## src/rtl/fetch_unit.sv

```systemverilog
// fetch_unit: LEGv8 fetch stage owning the PC with req/ack instruction fetch (optional timeout via FETCH_TIMEOUT_EN)
module fetch_unit #(
  parameter int              PC_W     = 64,
  parameter logic [PC_W-1:0] RESET_PC = '0,
  parameter int              TIMEOUT  = 16
) (
  input  logic            clk,
  input  logic            reset,
  output logic            imem_req,
  output logic [PC_W-1:0] imem_addr,
  input  logic            imem_ack,
  input  logic [31:0]     imem_rdata,
  output logic [31:0]     instr,
  output logic [10:0]     opcode,
  output logic            instr_valid,
  input  logic            retire,
  input  logic            pcSrc,
  input  logic [PC_W-1:0] imm_ext,
  output logic [PC_W-1:0] pc,
  output logic            fetch_err
);
`ifdef FETCH_TIMEOUT_EN
  localparam int CW = $clog2(TIMEOUT + 1);
  typedef enum logic [1:0] {IDLE, REQ, HOLD, ERR} state_t;
  logic [CW-1:0] cnt;
`else
  typedef enum logic [1:0] {IDLE, REQ, HOLD} state_t;
  logic unused_timeout;
  assign unused_timeout = (TIMEOUT > 0);
  assign fetch_err = 1'b0;
`endif
  state_t state;
  logic [PC_W-1:0] next_pc;
  assign next_pc = pcSrc ? pc + (imm_ext << 2) : pc + PC_W'(4);
  assign imem_addr = pc;
  assign opcode = instr[31:21];
  // fetch FSM; handshake flags are registered alongside the state so they never see inputs combinationally
  always_ff @(posedge clk or posedge reset) begin
    if (reset) begin
      state <= IDLE;
      pc <= RESET_PC;
      instr <= '0;
      imem_req <= 1'b0;
      instr_valid <= 1'b0;
`ifdef FETCH_TIMEOUT_EN
      fetch_err <= 1'b0;
      cnt <= '0;
`endif
    end else begin
      case (state)
        IDLE: begin
          state <= REQ;
          imem_req <= 1'b1;
`ifdef FETCH_TIMEOUT_EN
          cnt <= '0;
`endif
        end
        REQ: begin
          if (imem_ack) begin
            instr <= imem_rdata;
            state <= HOLD;
            imem_req <= 1'b0;
            instr_valid <= 1'b1;
          end
`ifdef FETCH_TIMEOUT_EN
          else if (cnt == CW'(TIMEOUT - 1)) begin
            state <= ERR;
            imem_req <= 1'b0;
            fetch_err <= 1'b1;
          end else begin
            cnt <= cnt + 1'b1;
          end
`endif
        end
        HOLD: begin
          if (retire) begin
            pc <= next_pc;
            state <= REQ;
            imem_req <= 1'b1;
            instr_valid <= 1'b0;
`ifdef FETCH_TIMEOUT_EN
            cnt <= '0;
`endif
          end
        end
        default: ;
      endcase
    end
  end
endmodule

```

## config.mk

```make
export PLATFORM = ihp-sg13g2
export DESIGN_NAME = fetch_unit
export DESIGN_NICKNAME = d
export VERILOG_FILES = /design/src/rtl/fetch_unit.sv
export SDC_FILE = /design/constraint.sdc
export NUM_CORES = 1
export LEC_CHECK = 0
export BUFFER_PORTS_ARGS = -buffer_cell sg13g2_buf_4
export CORE_MARGIN = 22
export CORE_UTILIZATION = 46
export CTS_BUF_LIST = sg13g2_buf_16
export DETAILED_ROUTE_END_ITERATION = 10
export HOLD_SLACK_MARGIN = 0.12
export PLACE_DENSITY = 0.69
export SYNTH_ARGS = -nofsm -noshare
export SYNTH_HDL_FRONTEND = slang
export SYNTH_SLANG_ARGS = --single-unit
```

## constraint.sdc

```tcl
create_clock -name clk -period 2.05 [get_ports clk]
set_input_delay 0.1025 -clock clk [delete_from_list [all_inputs] [get_ports clk]]
set_output_delay 0.1025 -clock clk [all_outputs]
set_load 0.005 [all_outputs]
```

==> flow_summary.toml, run 1 <==
[clock_network]
cts_tree = "built"
numCtsBuffers = 17
root_buffer = "buf_16"
htree_levels = 4
path_clk_slew_ps = 30
clock_latency_ps = 230
cts_sinks = 97
cts.path.max_buffers = 2

[placed_design]
placed_area_mm2 = 0.0241
gp_congestion = 0.623
pre_cts_slack_ps = -421
dpl.hpwl_mm = 42.0
portBuffers = 267

[global_routing]
grtUsagemetal4 = 0.00242
antenna_found_initial = 0
grtUsagemetal3 = 0.181
grt_pass1_wl_mm = 82.3
gr-usage-all-layers = 0.113
grt_use_metal2 = 0.278
grt_pass1_vias = 12300
grt_max_degree = 17
grt_busiest_layer = "Metal2"
grt_overflow = 0

[critical_path]
cp_slowest_stage_delay_ps = 240
cp_cell_sequence = "a21oi_1 -> nor3_1 -> nand4_1 -> a221oi_1 -> a221oi_1 -> buf_2 -> a21oi_2 -> a21o_2 -> a221oi_1 -> buf_2 -> o21ai_1 -> nand2_1 -> nand2_2 -> a21o_1 -> nand3b_1 -> xor2_1"
arrival_ps = 2380
cp-end-kind = "flip-flop"
critPathSlowestCell = "dfrbpq_1"
cp.required_ps = 2150
setup.worst_path.class = "flip-flop to flip-flop"
cp_max_fo = 7
setup.worst_path.start_class = "flip-flop"
cpMostUsedCell = "a221oi_1"

[logic_synthesis]
netlist_area_mm2 = 0.0190
synth_area_leaders = "dfrbpq_1, o21ai_1, buf_1"
seq_area_frac_synth = 0.251
synth_area_leader_cell = "dfrbpq_1"
netlist_instances = 1569
syn_avg_cell_area_um2 = 12.1
synth_ff_type = "dfrbpq_1"
synth_cell_types = 38
yosysMostFrequentCell = "o21ai_1"
yosys-top-cells-count = "o21ai_1, buf_1, nand2_1"
ys_ff_latch = 97
synth_warnings = 1
synth_top_area_share = 0.251

[run_status]
violations = "fanout limit, setup timing"
status = "finished with violations"

[timing]
setup_slack_ps = -227
period_share = 1.11
finalSetupViolCount = 29
slew_viol_final = 0
clock-skew-final_ps = 27.4
tightest_slew_ps = 433
rsz0062_at_grt = "true"
fmax_mhz = 439
max-slew-margin-rel = 0.827
hold_viol_final = 0
tns_ps = -3620
finalCriticalPeriod_ps = 2280
drv_fanout = 1

[floorplan]
num_rows = 53
die_x_um = 247
tapCellCount = 0
fp.dieArea_mm2 = 0.0610
start_util = 0.467
io_pins = 275
core_mm2 = 0.0406
die_h_um = 247

[routing]
vias_per_cell = 5.84
initialDrtViolationCount = 807
ant_nets = 0
finalWirelength_mm = 53.2
drc_errors = 0
dr.pass1.iters = 5
drt-wirelength-per-cell_um = 24.7
via_count = 12600

[power]
p_per_area_mw_per_mm2 = 476
ir_drop_v = 0.0138
p_leak_uw = 1.08
power_uw = 12600

[layout]
layout-drive-gt1-share = 0.207
postLayoutCellArea_mm2 = 0.0265
diodes = 0
syn2layout_area_growth_pct = 39.5
final_nets = 2244
fillers = 2164

[flow_run]
max-cap-violations = 0

[min_path]
holdCritPathClass = "input port to flip-flop"
-- cell type report --
cell class | instances | area, um2 | share of cell area
Clock buffer | 17 | 771 | 0.0291
Clock inverter | 15 | 81.6 | 0.00309
Inverter | 50 | 278 | 0.0105
Multi-Input combinational cell | 1178 | 12100 | 0.459
Sequential cell | 97 | 4790 | 0.181
Tie cell | 5 | 36.3 | 0.00137
Timing Repair Buffer | 794 | 8360 | 0.316
-- logic make-up (layout without fill, tap and decap cells) --
logic type | Yosys count | in the layout | synth area share
multiplexers | 35 | 35 | 0.0335
other | 1 | 5 | 0.000383
buffers and inverters | 293 | 876 | 0.123
AO/OA/AOI/OAI | 431 | 431 | 0.229
XOR/XNOR | 128 | 128 | 0.0980
AND/OR/NAND/NOR | 584 | 584 | 0.266
flip-flops | 97 | 97 | 0.251
-- metrics by stage --
stage               utilization  hold slack [ps]  std cells
finish                    0.652              186       2156
global route              0.652              129       2156
CTS                       0.643              151       2138
detailed placement        0.595              295       2028
global placement          0.595              293       2028
floorplan                     -              234       1573
-- worst max-delay path: cells and delay by family, from the launching register on --
kind / cells / cell delay (ps)
compound gates: 8 / 970
flops: 1 / 240
buf+inv: 2 / 210
xor+xnor: 1 / 110
simple gates: 5 / 640
-- path summary, 6_finish.rpt --
check                        startpoint       endpoint  slack, ps  depth (start not counted)
setup reg to reg           imem_addr[9]  imem_addr[61]       -230                         16
hold / removal              imm_ext[16]  imem_addr[18]        190                          5
hold reg to reg             instr_valid    instr_valid        300                          2
max in group asynchronous         reset  imem_addr[44]       1120                          4
min in group asynchronous         reset  imem_addr[13]        360                          2
setup / recovery           imem_addr[9]  imem_addr[61]       -230                         16
-- flip-flops by register name, summed over array words and instances (netlist names) --
signal	flops
state	2
instr_valid	1
instr	32
imem_addr	62
-- routing by layer --
metal   vias to the layer above  routed length (um)  share of wire
Metal1                     6480                   -              -
Metal5                        -                   0              0
Metal4                        0                2250          0.042
Metal2                     5702               26700           0.50
Metal3                      404               24200           0.46
-- power by group --
group,internal (uW),switching (uW),total [uW]
clock,1220,677,1900
combinational,3460,2920,6380
sequential,3710,604,4320
-- repair_timing --
item	4_1_cts	5_1_grt
hold endpoints to repair	34	0
resized for setup	50	57
setup buffers	44	28
hold buffers	35	0
pin swaps	67	63
endpoints found under the setup margin	33	43
-- layout by cell type (no fill, tap or decap), drive strengths merged --
cell type and count:
mux2 35, nand3 61, a221oi 22, nor3 25
and4 3, tielo 5, or2 31, or4 3
and2 42, nand4 11, nor4 12, nand3b 6
or3 6, nor2b 79, nand2 157, nand2b 26
inv 65, nor2 106, a21oi 82, a21o 39
buf 776, and3 16, o21ai 206, xnor2 62
a22oi 82, dfrbpq 97, dlygate4sd3 35, xor2 66
Note: power is estimated with default switching activity, not from simulation.
==> inputs of run 2 (changes only) <==
CORE_MARGIN = 17   (was 22)
==> run 2 against run 1 <==
- the run still ends with fanout limit, setup timing unresolved
- wire length decreased by 2.0%
- clock skew decreased by 16 ps
- first-iteration DRC count decreased by 3.0%
- cell count decreased by 1.0%
- die area decreased by 7.9%
- power increased by 0.64%
- non-clock buffer count decreased by 22
- hold slack got worse by 7.3 ps
- utilization increased by 0.12 points
- setup slack got worse by 6.4 ps
- sequential power about the same
- count of clock-buffer cells in the layout unchanged
- critical endpoint is now imem_addr[58]
- largest cell class unchanged
==> flow_summary.toml, run 2 (synthesis results as in run 1) <==
[routing]
initialDrtViolationCount = 783
dr.pass1.iters = 4
wl_metal3_mm = 23.6
vias_per_cell = 5.79
via_count = 12400
metal2_length_mm = 26.4
metal4_length_mm = 2.14
ant_nets = 0
drt-wirelength-per-cell_um = 24.4
finalWirelength_mm = 52.1
drc_errors = 0

[critical_path]
r2r_end = "imem_addr[58]"
cp_cell_sequence = "xor2_1 -> buf_1 -> a221oi_1 -> nor4_2 -> buf_2 -> nand3b_1 -> a21o_1 -> a21oi_2 -> o21ai_1 -> a221oi_1 -> buf_2 -> buf_2 -> nor2_2 -> xnor2_1 -> nor2_1 -> xnor2_1"
cp.depth = 16
crit_family = "compound AO/OA/AOI/OAI gates"
setup.worst_path.class = "flip-flop to flip-flop"
critPathBufInv = 4
cp.required_ps = 2140
reg2reg_from = "imem_addr[23]"
arrival_ps = 2370
setup.worst_path.start_class = "flip-flop"
crit_start = "imem_addr[23]"
cp_slowest_stage_delay_ps = 260
cp-end-kind = "flip-flop"
rr_worst_depth = 16
critPathCapture = "imem_addr[58]"
cpMostUsedCell = "buf_2"
r2r_slack_ps = -230
critPathSlowestCell = "nor4_2"
cp_max_fo = 6

[layout]
mostFrequentLayoutCell = "buf_1"
fin_util = 0.653
stdcell_count = 2134
final_nets = 2222
layout-drive-gt1-share = 0.215
largest_reg_flops = 62
syn2layout_area_growth_pct = 39.8
final_cell_mix = "buf_1, buf_4, o21ai_1, nand2_1, nor2_1"
diodes = 0

[floorplan]
die_h_um = 237
fp.dieArea_mm2 = 0.0562
die_x_um = 237
start_util = 0.467
num_rows = 53
io_pins = 275
core_mm2 = 0.0406
tapCellCount = 0

[clock_network]
numCtsBuffers = 17
cts_sinks = 97
root_buffer = "buf_16"
clock_latency_ps = 220
cts.path.max_buffers = 2
path_clk_slew_ps = 30
htree_levels = 4
cts_tree = "built"

[min_path]
holdCritPathClass = "input port to flip-flop"

[timing]
rsz0062_at_grt = "true"
max-slew-margin-rel = 0.830
slew_viol_final = 0
clock-skew-final_ps = 11.0
hold_viol_final = 0
finalCriticalPeriod_ps = 2280
drv_fanout = 1
fmax_mhz = 438
tightest_slew_ps = 426
period_share = 1.11
tns_ps = -3090
setup_slack_ps = -233
finalSetupViolCount = 26

[power]
clkPwrFrac = 0.149
p_sw_frac = 0.331
ir_drop_v = 0.00916
combPwrFrac = 0.511
p_leak_uw = 1.08
seqPwrFrac = 0.340
p_per_area_mw_per_mm2 = 478
p_switching_uw = 4200
p_int_uw = 8480

[placed_design]
pre_cts_slack_ps = -440
dpl.hpwl_mm = 40.7
portBuffers = 267
placed_cells = 2036
gp_congestion = 0.520

[global_routing]
antenna_found_initial = 0
grt_max_degree = 17
grt_pass1_vias = 12200
gr-usage-all-layers = 0.118
grt_pass1_wl_mm = 80.2
grt_overflow = 0

[flow_run]
max-cap-violations = 0

[run_status]
violations = "fanout limit, setup timing"
status = "finished with violations"
[run 2: changes by cell type in the layout (fill, tap and decap cells not counted), sizes merged]
cell / delta
buf: -21
dlygate4sd3: -1
[run 2: worst min-delay path by stage]
| stage | from | cells after the start | to |
|---|---|---|---|
| after floorplan | imem_rdata[17] | 1 | instr[17] |
| after global placement | instr_valid | 2 | instr_valid |
| after detailed placement | instr_valid | 2 | instr_valid |
| after CTS | retire | 4 | state[0] |
| after global routing | retire | 4 | state[0] |
| final | retire | 4 | state[0] |
[run 2: what timing repair did]
action	4_1_cts	5_1_grt
cloned	0	0
pin swaps	71	89
hold endpoints to repair	33	0
endpoints found under the setup margin	26	43
hold buffers	34	0
gates resized for setup	53	65
setup buffers	29	23
[run 2: layout make-up]
type                            instances  area [um2]
Clock inverter                         15        81.6
Sequential cell                        97        4780
Fill cell                            2151       14100
Multi-Input combinational cell       1178       12100
Clock buffer                           17         771
Timing Repair Buffer                  772        8430
Inverter                               50         279
Tie cell                                5        36.3
[run 2: power by group through the flow]
stage	sequential (uW)	combinational, uW	clock (uW)
detailed placement	4270	6060	0
finish	4310	6470	1890
CTS	4280	6290	1920
global placement	4230	5970	0
floorplan	4020	3330	0
global route	4400	7040	2000
[run 2: layer usage]
metal   global-route usage  part of all wire  vias to the layer above
Metal4             0.00349             0.041                        4
Metal5                   0           0.00069                        -
Metal1                   -                 -                     6454
Metal2               0.292              0.51                     5562
Metal3               0.189              0.45                      346
[run 2: metrics by stage]
step / instance area, um2 / total power (uW) / hold slack [ps]
6_report: 26500 / 12700 / 178
3_3_place_gp: 24300 / 10200 / 297
2_1_floorplan: 19000 / 7360 / 234
5_1_grt: 26500 / 13400 / 172
4_1_cts: 26200 / 12500 / 152
3_5_place_dp: 24300 / 10300 / 295
[run 2: tightest hold or removal path, cell delays in order]
cell	delay [ps]
buf_4	70
nand2b_1	80
o21ai_1	60
inv_1	30
